$ cat src/rtl/core_pkg.sv
// Shared core definitions: default datapath widths, ALU operation encodings
// and the hard-wired zero register.
package core_pkg;

    localparam int XLEN     = 32;
    localparam int REG_AW   = 5;
    localparam int ALUCTL_W = 3;
    localparam int F3_W     = 3;
    localparam int CNT_W    = 16;

    typedef enum logic [ALUCTL_W-1:0] {
        ALU_ADD = 3'b000,
        ALU_SUB = 3'b001,
        ALU_AND = 3'b010,
        ALU_OR  = 3'b011,
        ALU_XOR = 3'b100,
        ALU_SLT = 3'b101,
        ALU_SLL = 3'b110,
        ALU_SRL = 3'b111
    } alu_op_e;

    localparam logic [REG_AW-1:0] ZERO_REG = 5'd0;

    // Rename check: a real producer writes a non-zero destination that matches a source.
    function automatic logic reg_match(input logic [REG_AW-1:0] dst,
                                       input logic [REG_AW-1:0] src);
        return (dst != ZERO_REG) && (dst == src);
    endfunction

endpackage

$ cat src/rtl/load_use_detect.sv
// Combinational load-use hazard check between a load in a later stage and the
// instruction currently being decoded. Register x0 never creates a hazard.
module load_use_detect #(
    parameter int REG_AW = core_pkg::REG_AW
) (
    input  logic              valid_e,
    input  logic              reg_write_e,
    input  logic              mem_to_reg_e,
    input  logic [REG_AW-1:0] a3_e,
    input  logic              valid_d,
    input  logic [REG_AW-1:0] rd1_addr_d,
    input  logic [REG_AW-1:0] rd2_addr_d,
    output logic              hazard
);
    import core_pkg::*;

    logic is_load_s;
    logic dst_live_s;
    logic src_hit_s;

    assign is_load_s  = valid_e & reg_write_e & mem_to_reg_e;
    assign dst_live_s = (a3_e != REG_AW'(ZERO_REG));
    assign src_hit_s  = (a3_e == rd1_addr_d) | (a3_e == rd2_addr_d);
    assign hazard     = is_load_s & dst_live_s & valid_d & src_hit_s;

endmodule

$ cat src/rtl/id_ex_pipe.sv
// ID/EX pipeline register with flush/stall priority, load-use bubble insertion
// and a saturating bubble counter.
module id_ex_pipe #(
    parameter int XLEN     = core_pkg::XLEN,
    parameter int REG_AW   = core_pkg::REG_AW,
    parameter int ALUCTL_W = core_pkg::ALUCTL_W,
    parameter int F3_W     = core_pkg::F3_W,
    parameter int CNT_W    = core_pkg::CNT_W
) (
    input  logic                clk,
    input  logic                rst_n,
    input  logic                ValidD,
    input  logic [XLEN-1:0]     RD1D,
    input  logic [XLEN-1:0]     RD2D,
    input  logic [XLEN-1:0]     SignImmD,
    input  logic [REG_AW-1:0]   RD1AddrD,
    input  logic [REG_AW-1:0]   RD2AddrD,
    input  logic [REG_AW-1:0]   A3D,
    input  logic                RegWriteD,
    input  logic                MemtoRegD,
    input  logic                MemWriteD,
    input  logic                ALUSrcD,
    input  logic [ALUCTL_W-1:0] ALUControlD,
    input  logic [F3_W-1:0]     funct3D,
    input  logic                StallE,
    input  logic                FlushE,
    input  logic                CntClr,
    output logic                ValidE,
    output logic [XLEN-1:0]     RD1E,
    output logic [XLEN-1:0]     RD2E,
    output logic [XLEN-1:0]     SignImmE,
    output logic [REG_AW-1:0]   RD1AddrE,
    output logic [REG_AW-1:0]   RD2AddrE,
    output logic [REG_AW-1:0]   A3E,
    output logic                RegWriteE,
    output logic                MemtoRegE,
    output logic                MemWriteE,
    output logic                ALUSrcE,
    output logic [ALUCTL_W-1:0] ALUControlE,
    output logic [F3_W-1:0]     funct3E,
    output logic                LoadUseStallD,
    output logic [CNT_W-1:0]    BubbleCnt
);

    logic                valid_r,      valid_s;
    logic [XLEN-1:0]     rd1_r,        rd1_s;
    logic [XLEN-1:0]     rd2_r,        rd2_s;
    logic [XLEN-1:0]     imm_r,        imm_s;
    logic [REG_AW-1:0]   rd1_addr_r,   rd1_addr_s;
    logic [REG_AW-1:0]   rd2_addr_r,   rd2_addr_s;
    logic [REG_AW-1:0]   a3_r,         a3_s;
    logic                reg_write_r,  reg_write_s;
    logic                mem_to_reg_r, mem_to_reg_s;
    logic                mem_write_r,  mem_write_s;
    logic                alu_src_r,    alu_src_s;
    logic [ALUCTL_W-1:0] alu_ctl_r,    alu_ctl_s;
    logic [F3_W-1:0]     funct3_r,     funct3_s;
    logic [CNT_W-1:0]    cnt_r,        cnt_s;
    logic                hazard_s;
    logic                bubble_s;

    load_use_detect #(
        .REG_AW (REG_AW)
    ) u_load_use_detect (
        .valid_e      (valid_r),
        .reg_write_e  (reg_write_r),
        .mem_to_reg_e (mem_to_reg_r),
        .a3_e         (a3_r),
        .valid_d      (ValidD),
        .rd1_addr_d   (RD1AddrD),
        .rd2_addr_d   (RD2AddrD),
        .hazard       (hazard_s)
    );

    // Next E-stage contents: flush > stall > bubble > capture.
    always_comb begin
        valid_s      = valid_r;
        rd1_s        = rd1_r;
        rd2_s        = rd2_r;
        imm_s        = imm_r;
        rd1_addr_s   = rd1_addr_r;
        rd2_addr_s   = rd2_addr_r;
        a3_s         = a3_r;
        reg_write_s  = reg_write_r;
        mem_to_reg_s = mem_to_reg_r;
        mem_write_s  = mem_write_r;
        alu_src_s    = alu_src_r;
        alu_ctl_s    = alu_ctl_r;
        funct3_s     = funct3_r;
        bubble_s     = 1'b0;
        if (FlushE || (!StallE && hazard_s)) begin
            // Kill keeps data fields; only validity and controls are cleared.
            valid_s      = 1'b0;
            reg_write_s  = 1'b0;
            mem_to_reg_s = 1'b0;
            mem_write_s  = 1'b0;
            alu_src_s    = 1'b0;
            alu_ctl_s    = {ALUCTL_W{1'b0}};
            bubble_s     = !FlushE;
        end else if (StallE) begin
            valid_s      = valid_r;
        end else begin
            valid_s      = ValidD;
            rd1_s        = RD1D;
            rd2_s        = RD2D;
            imm_s        = SignImmD;
            rd1_addr_s   = RD1AddrD;
            rd2_addr_s   = RD2AddrD;
            a3_s         = A3D;
            funct3_s     = funct3D;
            // Empty decode slot never carries live controls into E.
            reg_write_s  = ValidD & RegWriteD;
            mem_to_reg_s = ValidD & MemtoRegD;
            mem_write_s  = ValidD & MemWriteD;
            alu_src_s    = ValidD & ALUSrcD;
            alu_ctl_s    = ValidD ? ALUControlD : {ALUCTL_W{1'b0}};
        end
    end

    // Bubble counter: clear wins, otherwise saturating increment on a bubble.
    always_comb begin
        cnt_s = cnt_r;
        if (CntClr) begin
            cnt_s = {CNT_W{1'b0}};
        end else if (bubble_s && !(&cnt_r)) begin
            cnt_s = cnt_r + {{(CNT_W-1){1'b0}}, 1'b1};
        end else begin
            cnt_s = cnt_r;
        end
    end

    // E-stage state registers.
    always_ff @(posedge clk or negedge rst_n) begin
        if (!rst_n) begin
            valid_r      <= 1'b0;
            rd1_r        <= {XLEN{1'b0}};
            rd2_r        <= {XLEN{1'b0}};
            imm_r        <= {XLEN{1'b0}};
            rd1_addr_r   <= {REG_AW{1'b0}};
            rd2_addr_r   <= {REG_AW{1'b0}};
            a3_r         <= {REG_AW{1'b0}};
            reg_write_r  <= 1'b0;
            mem_to_reg_r <= 1'b0;
            mem_write_r  <= 1'b0;
            alu_src_r    <= 1'b0;
            alu_ctl_r    <= {ALUCTL_W{1'b0}};
            funct3_r     <= {F3_W{1'b0}};
            cnt_r        <= {CNT_W{1'b0}};
        end else begin
            valid_r      <= valid_s;
            rd1_r        <= rd1_s;
            rd2_r        <= rd2_s;
            imm_r        <= imm_s;
            rd1_addr_r   <= rd1_addr_s;
            rd2_addr_r   <= rd2_addr_s;
            a3_r         <= a3_s;
            reg_write_r  <= reg_write_s;
            mem_to_reg_r <= mem_to_reg_s;
            mem_write_r  <= mem_write_s;
            alu_src_r    <= alu_src_s;
            alu_ctl_r    <= alu_ctl_s;
            funct3_r     <= funct3_s;
            cnt_r        <= cnt_s;
        end
    end

    assign ValidE        = valid_r;
    assign RD1E          = rd1_r;
    assign RD2E          = rd2_r;
    assign SignImmE      = imm_r;
    assign RD1AddrE      = rd1_addr_r;
    assign RD2AddrE      = rd2_addr_r;
    assign A3E           = a3_r;
    assign RegWriteE     = reg_write_r;
    assign MemtoRegE     = mem_to_reg_r;
    assign MemWriteE     = mem_write_r;
    assign ALUSrcE       = alu_src_r;
    assign ALUControlE   = alu_ctl_r;
    assign funct3E       = funct3_r;
    assign LoadUseStallD = hazard_s;
    assign BubbleCnt     = cnt_r;

endmodule

$ cat config.mk
export PLATFORM = asap7
export DESIGN_NAME = id_ex_pipe
export DESIGN_NICKNAME = d
export VERILOG_FILES = /design/src/rtl/core_pkg.sv /design/src/rtl/load_use_detect.sv /design/src/rtl/id_ex_pipe.sv
export SDC_FILE = /design/constraint.sdc
export NUM_CORES = 1
export LEC_CHECK = 0
export BUFFER_PORTS_ARGS = -buffer_cell BUFx2_ASAP7_75t_R
export CAP_MARGIN = 20
export CORE_MARGIN = 3
export CORE_UTILIZATION = 40
export CORNER = TC
export CTS_CLUSTER_DIAMETER = 10
export DETAILED_ROUTE_END_ITERATION = 10
export PLACE_DENSITY = 0.72
export SLEW_MARGIN = 20
export SYNTH_ARGS = -nofsm -noshare
export SYNTH_HDL_FRONTEND = slang
export SYNTH_SLANG_ARGS = --single-unit
$ cat constraint.sdc
# times in ps, capacitances in fF
create_clock -name clk -period 340 [get_ports clk]
set_input_delay 17 -clock clk [delete_from_list [all_inputs] [get_ports clk]]
set_output_delay 17 -clock clk [all_outputs]
set_load 10 [all_outputs]
==> results of run 1 <==
Yosys cell counts (all sizes together), types with 6 or more instances:
master,count
BUF,42
DFFASRHQN,138
NOR2,12
XNOR2,10
OR2,7
OR3,125
AO21,14
INV,146
OA21,114
AND4,7
AO31,9
AND3,6
repair_timing:
action	4_1_cts	5_1_grt
hold buffers	240	27
endpoints found under the hold margin	178	14
pin swaps	6	1
endpoints found under the setup margin	1	114
setup buffers	4	2
resized for setup	7	3
sequential cells by signal, summed over array words and instances (netlist names):
register and count:
BubbleCnt 16, ValidE 1, funct3E 3, MemWriteE 1, A3E 5, RD1E 32
ALUSrcE 1, SignImmE 32, RD2E 32, RD2AddrE 5, MemtoRegE 1, RD1AddrE 5
ALUControlE 3, RegWriteE 1
per-stage QoR:
| step | std cells | total power, mW |
|---|---|---|
| CTS | 1437 | 1.471 |
| finish | 1465 | 1.476 |
| detailed placement | 1161 | 0.9546 |
| global placement | 1161 | 0.9524 |
| floorplan | 797 | 0.8298 |
| global route | 1465 | 1.515 |
kinds of logic (layout without fill, tap and decap cells):
kind of cell	count (synthesis)	in the layout	synth area share [%]
buffers and inverters	188	744	10.26
AO/OA/AOI/OAI	147	147	16.87
other	1	138	0.04559
XOR/XNOR	10	10	1.671
flip-flops	138	138	54.52
AND/OR/NAND/NOR	176	176	16.64
metal layers:
layer | vias to the layer above | track usage [%] | part of all wire, %
M1 | 3373 | - | -
M2 | 4875 | 17.17 | 31
M3 | 836 | 15.04 | 43
M4 | 154 | 6.142 | 20
M5 | 4 | 3.698 | 6.9
M6 | 0 | 0 | 0.089
M7 | - | 0 | 0
layout make-up:
| type | instances | share of cell area (%) |
|---|---|---|
| Timing Repair Buffer | 566 | 28.58 |
| Multi-Input combinational cell | 333 | 22.44 |
| Inverter | 146 | 4.262 |
| Clock buffer | 19 | 2.489 |
| Clock inverter | 13 | 1.298 |
| Tap cell | 112 | 2.169 |
| Sequential cell | 138 | 34.75 |
| Tie cell | 138 | 4.010 |
where the power goes:
group	internal [mW]	total, mW	switching, mW
Sequential	0.459	0.478	0.0187
Combinational	0.185	0.525	0.340
Clock	0.250	0.473	0.223
Total	0.894	1.48	0.582
tightest hold or removal path: stages:
cell	delay (ps)
BUFx2	13
BUFx2	18
INVx1	30
AND3x1	25
worst min-delay path by stage:
| stage | startpoint | to | depth (start not counted) |
|---|---|---|---|
| CTS | RD2D[22] | RD2E[22]$_DFFE_PN0P_ | 3 |
| finish | CntClr | BubbleCnt[6]$_DFFE_PN0P_ | 4 |
| global placement | CntClr | BubbleCnt[15]$_DFFE_PN0P_ | 2 |
| floorplan | rst_n | A3E[0]$_DFFE_PN0P_ | 0 |
| global route | FlushE | ALUSrcE$_DFFE_PN0P_ | 5 |
| detailed placement | CntClr | BubbleCnt[15]$_DFFE_PN0P_ | 2 |
==> metrics.md, run 1 <==
| Metric | Value |
|---|---|
| RSZ-0062 raised after global routing | true |
| M4 WL | 660 um |
| Post-synth top area cell | DFFASRHQNx1 |
| Drt wl/cell | 2.309 um |
| Share of the synthesized area in the top cell type | 54.52% |
| TritonRoute pass-1 iters | 4 |
| Core area | 233.5 um^2 |
| Dpl ws | 19.32 ps |
| Remaining DRCs | 0 |
| Die area | 461.7 um^2 |
| Worst path max stage delay | 72 ps |
| Slowest CP cell | DFFASRHQNx1 |
| Worst vdd ir | 3.707 mV |
| Pwr dens | 9802 nW/um^2 |
| Post-synthesis cell area | 95.95 um^2 |
| First-pass GRT wire length | 4846 um |
| Largest delay share family, worst path | buffers and inverters |
| Initial core utilization | 41.09% |
| Area after DPL | 124.5 um^2 |
| F_max | 2.864 GHz |
| Hold slack | 5.511 ps |
| Worst setup margin | -9.178 ps |
| DR iter-0 viols | 154 |
| Worst skew pair latency | 84 ps |
| GP Congestion | 0.5271 |
| Vias in the first global route | 8464 |
| Worst Path Max Fanout | 22 |
| Hold Crit Class | in -> reg |
| Top cells by area, synth | DFFASRHQNx1 (55%), OA21x2 (12%), OR3x1 (11%) |
| CP startpoint kind | flop |
| WL M3 | 1442 um |
| Post-route setup TNS | -113.3 ps |
| Hold Vio Cnt, Final | 0 |
| Fin crit share | 102.7% |
| Stages on worst setup path | 8 |
| Depth of the worst register-to-register path | 8 |
| Maximum clock path buffer count | 2 |
| Clock skew | 5.280 ps |
| Buf+Inv Stages, Crit Path | 3 |
| Total Nets Final | 1467 |
| Worst R2R Start | A3E[2]$_DFFE_PN0P_ |
| Vias/cell | 6.309 |
| Vias | 9242 |
| Sequential share of the synthesized area | 54.52% |
| Fin crit period | 349.2 ps |
| Ant. Diodes | 0 |
| Clock slew seen by the registers of the worst setup and hold paths | 17 ps |
| Finished layout cell area | 150.5 um^2 |
| Wire length on M2 | 1042 um |
| Commonest cells after routing, fill and taps aside | BUFx2 (530), INVx1 (145), DFFASRHQNx1 (138), TIEHIx1 (138), OR3x1 (124) |
| Clock sinks | 138 |
| GRT Residual Overflow | 0 |
| Yosys cell types | 28 |
| Share of layout cells above drive strength 1 | 55.43% |
| Slew @ Worst Pin | 226.7 ps |
| Die Wd | 21.49 um |
| Critical path data required time | 404 ps |
| Worst r2r dst | RD1E[22]$_DFFE_PN0P_ |
| H-tree levels | 4 |
| Worst setup path endpoint | RD1E[22]$_DFFE_PN0P_ |
| Dpl hpwl | 2371 um |
| CTS buffer count | 17 |
| CP cell instances | XNOR2x2, OR5x1, AO21x2, INVx3, BUFx3, BUFx6f, OR3x1, OA21x2 |
| Leading cell type in the layout, fill and taps excluded | BUFx2 |
| Max Slew Vio Count | 0 |
| Synth Flop Type | DFFASRHQNx1 |
| Final WL | 3383 um |
| Final ANT Viol Nets | 0 |
| Port Buffer Count | 265 |
| Max cap viols | 0 |
| Leakage | 115.7 nW |
| Root Driver | BUFx4 |
| CP endpoint kind | flop |
| IO Count | 266 |
| GRT Total Usage | 8.459% |
| Area Overhead vs Synth | 56.89% |
| TritonCTS clock tree | done |
| CP Data Arrival Time | 413 ps |
| Multi-input logic area | 33.78 um^2 |
| Asr flop ratio synth | 100.0% |
| Die height | 21.49 um |
| Violated checks | setup timing |
| Outcome | finished with violations |
| Cells after Synth | 660 |
| Largest net degree at the start of global routing | 86 |
| Register-to-Register Setup Slack | -9 ps |
| Setup crit start | A3E[2]$_DFFE_PN0P_ |
| Final setup vio count | 58 |
| Rows | 56 |
| Headroom to the max-slew limit | 29.15% |
| CP Class | reg -> reg |
| Register Area | 52.31 um^2 |
| Average cell area after synthesis | 0.1454 um^2 |
| Yosys warnings | 1 |
| Filler cell count | 1084 |
| Fin util | 64.47% |
| Synth Register Bits | 138 |
(Power assumes the default switching activity.)
==> inputs of run 2 (changes only) <==
- SYNTH_HIERARCHICAL: unset -> 1
- SYNTH_MINIMUM_KEEP_SIZE: unset -> 0
==> metrics.md, run 2 <==
| Metric | Value |
|---|---|
| Outcome | complete, no violations (was finished with violations) |
| Fin cells | 1560 (was 1465) |
| Vias/cell | 5.801 (was 6.309) |
| CP startpoint kind | flop (unchanged) |
| Post-route setup TNS | 0 ps (was -113.3 ps) |
| Fin crit share | 97.98% (was 102.7%) |
| CP endpoint kind | flop (unchanged) |
| WL M3 | 1572 um (was 1442 um) |
| Leading cell type in the layout, fill and taps excluded | BUFx2 (unchanged) |
| Post-synth top area cell | DFFASRHQNx1 (unchanged) |
| GRT Residual Overflow | 0 (unchanged) |
| Share of layout cells above drive strength 1 | 52.48% (was 55.43%) |
| Initial core utilization | 41.44% (was 41.09%) |
| Hold slack | 3.888 ps (was 5.511 ps) |
| GP Congestion | 0.5377 (was 0.5271) |
| Remaining DRCs | 0 (unchanged) |
| Die Wd | 21.06 um (was 21.49 um) |
| Drt wl/cell | 2.169 um (was 2.309 um) |
| Post-synthesis cell area | 90.70 um^2 (was 95.95 um^2) |
| Largest net degree at the start of global routing | 74 (was 86) |
| Worst Path Max Fanout | 20 (was 22) |
| Wire length on M2 | 979 um (was 1042 um) |
| Max cap viols | 0 (unchanged) |
| Area after DPL | 120.4 um^2 (was 124.5 um^2) |
| Worst setup margin | 6.878 ps (was -9.178 ps) |
| Power Total | 1.478 mW (was 1.476 mW) |
| RSZ-0062 raised after global routing | true (unchanged) |
| Leakage | 113.1 nW (was 115.7 nW) |
| DR iter-0 viols | 231 (was 154) |
| First-pass GRT wire length | 4277 um (was 4846 um) |
| Top cells by area, synth | DFFASRHQNx1 (58%), NOR2x1 (12%), AO21x1 (11%) (was DFFASRHQNx1 (55%), OA21x2 (12%), OR3x1 (11%)) |
| Fin util | 70.96% (was 64.47%) |
| Die height | 21.06 um (was 21.49 um) |
| Most frequent cells after synthesis | INVx1 (142), DFFASRHQNx1 (138), NOR2x1 (120) (was INVx1 (145), DFFASRHQNx1 (138), OR3x1 (124)) |
| Headroom to the max-slew limit | 67.18% (was 29.15%) |
| IO Count | 266 (unchanged) |
| Average cell area after synthesis | 0.1454 um^2 (about the same) |
| Critical path data required time | 403 ps (was 404 ps) |
| Hold Crit Class | in -> reg (unchanged) |
| Dpl ws | 5.532 ps (was 19.32 ps) |
| Synth Flop Type | DFFASRHQNx1 (unchanged) |
| Port Buffer Count | 265 (unchanged) |
| Vias | 9049 (was 9242) |
| Yosys warnings | 33 (was 1) |
| TritonRoute pass-1 iters | 3 (was 4) |
| Final WL | 3384 um (was 3383 um) |
| CTS buffer count | 17 (unchanged) |
| Ant. Diodes | 0 (unchanged) |
| Synth Register Bits | 138 (unchanged) |
| Maximum clock path buffer count | 2 (unchanged) |
| Most common cell in the netlist | INVx1 (unchanged) |
| H-tree levels | 4 (unchanged) |
| Dpl hpwl | 2226 um (was 2371 um) |
| Root Driver | BUFx4 (unchanged) |
| Final setup vio count | 0 (was 58) |
| Area Overhead vs Synth | 71.23% (was 56.89%) |
| F_max | 3.002 GHz (was 2.864 GHz) |
| TritonCTS clock tree | done (unchanged) |
| Die area | 443.4 um^2 (was 461.7 um^2) |
| M4 WL | 564 um (was 660 um) |
| Finished layout cell area | 155.3 um^2 (was 150.5 um^2) |
| Clock skew | 5.496 ps (was 5.280 ps) |
| Clock slew seen by the registers of the worst setup and hold paths | 17 ps (about the same) |
| Fin crit period | 333.1 ps (was 349.2 ps) |
| Total Nets Final | 1566 (was 1467) |
| Vias in the first global route | 7635 (was 8464) |
| Rows | 54 (was 56) |
| Max Slew Vio Count | 0 (unchanged) |
| Sequential share of the synthesized area | 57.68% (was 54.52%) |
| Share of the synthesized area in the top cell type | 57.68% (was 54.52%) |
| Pwr dens | 9518 nW/um^2 (was 9802 nW/um^2) |
| Post-Place Cells | 1134 (was 1161) |
| Final ANT Viol Nets | 0 (unchanged) |
| Worst skew pair latency | 84 ps (about the same) |
| Commonest cells after routing, fill and taps aside | BUFx2 (650), DFFASRHQNx1 (138), TIEHIx1 (138) (was BUFx2 (530), INVx1 (145), DFFASRHQNx1 (138), TIEHIx1 (138), OR3x1 (124)) |
| Filler cell count | 921 (was 1084) |
| Core area | 218.9 um^2 (was 233.5 um^2) |
| CP Class | reg -> reg (unchanged) |
| Worst vdd ir | 4.185 mV (was 3.707 mV) |
| Cells after Synth | 624 (was 660) |
| Slew @ Worst Pin | 105.0 ps (was 226.7 ps) |
| Clock sinks | 138 (unchanged) |
| GRT Total Usage | 7.802% (was 8.459%) |
| Asr flop ratio synth | 100.0% (unchanged) |
| CP Data Arrival Time | 396 ps (was 413 ps) |
| Hold Vio Cnt, Final | 0 (unchanged) |
| Yosys cell types | 26 (was 28) |
run 2: kinds of logic (layout without fill, tap and decap cells):
kind of cell | count (synthesis) | after routing | synth area share [%]
buffers and inverters | 171 | 862 | 9.259
and+or+nand+nor | 158 | 158 | 16.15
xor gates and xnor gates | 11 | 11 | 1.961
DFF | 138 | 138 | 57.68
other | 1 | 138 | 0.04822
AOI/OAI and AO/OA | 145 | 145 | 14.90
run 2: path summary, 6_finish.rpt:
path                                           from                  endpoint  slack (ps)  cells past startpoint
setup / recovery                 A3E[4]$_DFFE_PN0P_  SignImmE[30]$_DFFE_PN0P_           7                     10
hold / removal                             RD1D[20]      RD1E[20]$_DFFE_PN0P_           4                      5
setup reg to reg                 A3E[4]$_DFFE_PN0P_  SignImmE[30]$_DFFE_PN0P_           7                     10
hold reg to reg            BubbleCnt[4]$_DFFE_PN0P_  BubbleCnt[4]$_DFFE_PN0P_          61                      1
max in group asynchronous                     rst_n   RD2AddrE[1]$_DFFE_PN0P_         279                      5
min in group asynchronous                     rst_n      RD2E[14]$_DFFE_PN0P_           9                      5
run 2: area by class of cell:
class	count	area, um^2	area share (%)
Timing Repair Buffer	688	52.53	33.82
Sequential cell	138	52.31	33.68
Multi-Input combinational cell	314	30.06	19.36
Inverter	142	6.371	4.103
Tie cell	138	6.036	3.887
Clock buffer	20	3.718	2.394
Tap cell	108	3.149	2.028
Clock inverter	12	1.123	0.7229
run 2: worst max-delay path, cell delays in order, from the launching register on:
cell,delay [ps]
DFFASRHQNx1,71
INVx3,17
OR5x1,24
AND5x1,41
OA21x2,35
INVx2,11
AND2x4,25
BUFx12f,21
BUFx12f,23
NOR2x1,15
AO21x1,21
run 2: where the power goes:
group | internal (mW) | total, mW | switching [mW]
sequential | 0.427 | 0.470 | 0.0421
clock | 0.242 | 0.455 | 0.213
combinational | 0.205 | 0.554 | 0.349
run 2: repair_timing:
action                                  CTS  global route
pin swaps                                 0             2
hold endpoints to repair                200           190
setup buffers                             0             7
endpoints found under the setup margin    1            93
gates cloned                              0             1
resized for setup                         1            14
hold buffers                            234           152
run 2: metal layers:
layer  share of wire (%)  global-route usage (%)  vias to the layer above
M7                     0                       0                        -
M6                     0                       0                        0
M5                   7.9                   4.157                        0
M4                    17                   5.625                      183
M3                    46                   14.12                      799
M2                    29                   14.86                     4652
M1                     -                       -                     3415
==> inputs of run 3 (changes only) <==
- CORE_MARGIN: 3 -> 1
- CORE_UTILIZATION: 40 -> 30
- PLACE_DENSITY: 0.72 -> 0.59
==> metrics.md, run 3 (synthesis results as in run 2) <==
| Metric | Value |
|---|---|
| Outcome | complete, no violations (unchanged) |
| Leakage | 122.5 nW (was 113.1 nW) |
| Worst vdd ir | 3.119 mV (was 4.185 mV) |
| Final WL | 2971 um (was 3384 um) |
| CP endpoint kind | flop (unchanged) |
| Dpl ws | 1.853 ps (was 5.532 ps) |
| CP Data Arrival Time | 400 ps (was 396 ps) |
| Leading cell type in the layout, fill and taps excluded | BUFx2 (unchanged) |
| Die Wd | 19.39 um (was 21.06 um) |
| Area after DPL | 120.7 um^2 (was 120.4 um^2) |
| Fin crit share | 98.81% (was 97.98%) |
| Worst r2r dst | SignImmE[8]$_DFFE_PN0P_ (was SignImmE[30]$_DFFE_PN0P_) |
| GP Congestion | 0.5626 (was 0.5377) |
| IO Count | 266 (unchanged) |
| Power Total | 1.514 mW (was 1.478 mW) |
| TritonRoute pass-1 iters | 4 (was 3) |
| Commonest cells after routing, fill and taps aside | BUFx2 (703), DFFASRHQNx1 (138), TIEHIx1 (138) (was BUFx2 (650), DFFASRHQNx1 (138), TIEHIx1 (138)) |
| Rows | 64 (was 54) |
| Finished layout cell area | 163.6 um^2 (was 155.3 um^2) |
| M4 WL | 321 um (was 564 um) |
| Hold Crit Class | in -> reg (unchanged) |
| WL M3 | 1411 um (was 1572 um) |
| Worst skew pair latency | 85 ps (was 84 ps) |
| Share of layout cells above drive strength 1 | 56.14% (was 52.48%) |
| CP startpoint kind | flop (unchanged) |
| Hold slack | 4.732 ps (was 3.888 ps) |
| Worst setup path endpoint | SignImmE[8]$_DFFE_PN0P_ (was SignImmE[30]$_DFFE_PN0P_) |
| F_max | 2.977 GHz (was 3.002 GHz) |
| Max cap viols | 0 (unchanged) |
| Remaining DRCs | 0 (unchanged) |
| Worst path max stage delay | 68 ps (was 71 ps) |
| Buf+Inv Stages, Crit Path | 4 (unchanged) |
| RSZ-0062 raised after global routing | true (unchanged) |
| CTS buffer count | 17 (unchanged) |
| Clock sinks | 138 (unchanged) |
| Pwr dens | 9253 nW/um^2 (was 9518 nW/um^2) |
| Critical path data required time | 404 ps (was 403 ps) |
| Drt wl/cell | 1.809 um (was 2.169 um) |
| Fin crit period | 336.0 ps (was 333.1 ps) |
| Dpl hpwl | 1748 um (was 2226 um) |
| DR iter-0 viols | 190 (was 231) |
| TritonCTS clock tree | done (unchanged) |
| Core area | 299.5 um^2 (was 218.9 um^2) |
| Depth of the worst register-to-register path | 10 (unchanged) |
| Port Buffer Count | 265 (unchanged) |
| Stages on worst setup path | 10 (unchanged) |
| Hold Vio Cnt, Final | 0 (unchanged) |
| Final setup vio count | 0 (unchanged) |
| Die area | 375.9 um^2 (was 443.4 um^2) |
| Die height | 19.39 um (was 21.06 um) |
| Fin util | 54.62% (was 70.96%) |
| Wire length on M2 | 1101 um (was 979 um) |
| Max Slew Vio Count | 0 (unchanged) |
| First-pass GRT wire length | 3822 um (was 4277 um) |
| CP cell instances | INVx3, XNOR2x2, AND5x2, OA21x2, INVx2, AND2x4, BUFx12f, BUFx12f, NOR2x1, AO21x1 (was INVx3, OR5x1, AND5x1, OA21x2, INVx2, AND2x4, BUFx12f, BUFx12f, NOR2x1, AO21x1) |
| Most used cell, CP | BUFx12f (unchanged) |
| Largest net degree at the start of global routing | 56 (was 74) |
| Worst Path Max Fanout | 7 (was 20) |
| Clock skew | 5.718 ps (was 5.496 ps) |
| Maximum clock path buffer count | 2 (unchanged) |
| Root Driver | BUFx4 (unchanged) |
| Vias/cell | 5.700 (was 5.801) |
| Slowest CP cell | DFFASRHQNx1 (unchanged) |
| Vias | 9360 (was 9049) |
| Total Nets Final | 1628 (was 1566) |
| Ant. Diodes | 0 (unchanged) |
| H-tree levels | 4 (unchanged) |
| Largest delay share family, worst path | simple AND/OR/NAND/NOR gates (unchanged) |
| Slew @ Worst Pin | 150.9 ps (was 105.0 ps) |
| Headroom to the max-slew limit | 52.85% (was 67.18%) |
| CP Class | reg -> reg (unchanged) |
| GRT Total Usage | 7.866% (was 7.802%) |
| Clock slew seen by the registers of the worst setup and hold paths | 16 ps (was 17 ps) |
| Vias in the first global route | 7585 (was 7635) |
| GRT Residual Overflow | 0 (unchanged) |
| Area Overhead vs Synth | 80.39% (was 71.23%) |
| Worst R2R Start | A3E[4]$_DFFE_PN0P_ (unchanged) |
| Final ANT Viol Nets | 0 (unchanged) |
| Register-to-Register Setup Slack | 4 ps (was 7 ps) |
| Initial core utilization | 30.28% (was 41.44%) |
| Worst setup margin | 4.036 ps (was 6.878 ps) |
| Setup crit start | A3E[4]$_DFFE_PN0P_ (unchanged) |
## run 3: cell count changes in the layout (fill, tap and decap cells not counted), moves of 2 or more
cell,change
BUFx3,-3
BUFx12f,+6
BUFx10,+2
BUFx6f,+5
INVx6,-5
BUFx2,+53
NOR2x2,+26
NOR2x1,-26
## run 3: worst register-to-register path: cells and delay by family (launching register included)
family / cells / stage delay [ps]
buffers and inverters: 4 / 83
and+or+nand+nor: 3 / 81
DFF: 1 / 68
AOI/OAI and AO/OA: 2 / 52
xor gates and xnor gates: 1 / 31
## run 3: stage by stage
step	TNS, ps	std cells
floorplan	-2395	761
global placement	0	1151
finish	0	1642
detailed placement	0	1151
CTS	0	1427
global route	-67.40	1642
## run 3: final cells by class
cell class                 count  area [um^2]
tie                          138        6.036
sequential                   138        52.31
inverter                     142        6.371
clock buffer                  23        4.301
timing repair buffer         750        58.55
tap                          128        3.732
fill                        1379        135.9
multi-input combinational    314        31.58
clock inverter                 9       0.7290
## run 3: timing repair
| action | in CTS | in global routing |
|---|---|---|
| setup endpoints to repair | 51 | 119 |
| cloned | 0 | 14 |
| pin swaps | 0 | 9 |
| hold buffers | 239 | 200 |
| endpoints found under the hold margin | 186 | 122 |
| setup buffers | 5 | 1 |
## run 3: where the power goes
group          internal (mW)  total [mW]  switching [mW]
Sequential             0.428       0.473          0.0452
Combinational          0.223       0.573           0.350
Clock                  0.269       0.468           0.200
Total                  0.919        1.51           0.595
## run 3: worst min-delay path by stage
stage                            from                        to  slack, ps  cells after the start
final                        RD1D[25]      RD1E[25]$_DFFE_PN0P_          5                      5
after global routing         RD1D[25]      RD1E[25]$_DFFE_PN0P_       -0.3                      5
after CTS                 RD1AddrD[1]   RD1AddrE[1]$_DFFE_PN0P_        -46                      2
after detailed placement       CntClr  BubbleCnt[1]$_DFFE_PN0P_         39                      2
after global placement         CntClr  BubbleCnt[1]$_DFFE_PN0P_         40                      2
after floorplan                 rst_n        A3E[0]$_DFFE_PN0P_         -4                      0
## run 3: per-layer routing
metal  up-vias  GRT usage, %  share of wire [%]
M5           0         2.964                4.5
M3         734         14.27                 47
M4         150         3.822                 11
M6           0             0                  0
M7           -             0                  0
M2        4937         17.90                 37
M1        3539             -                  -
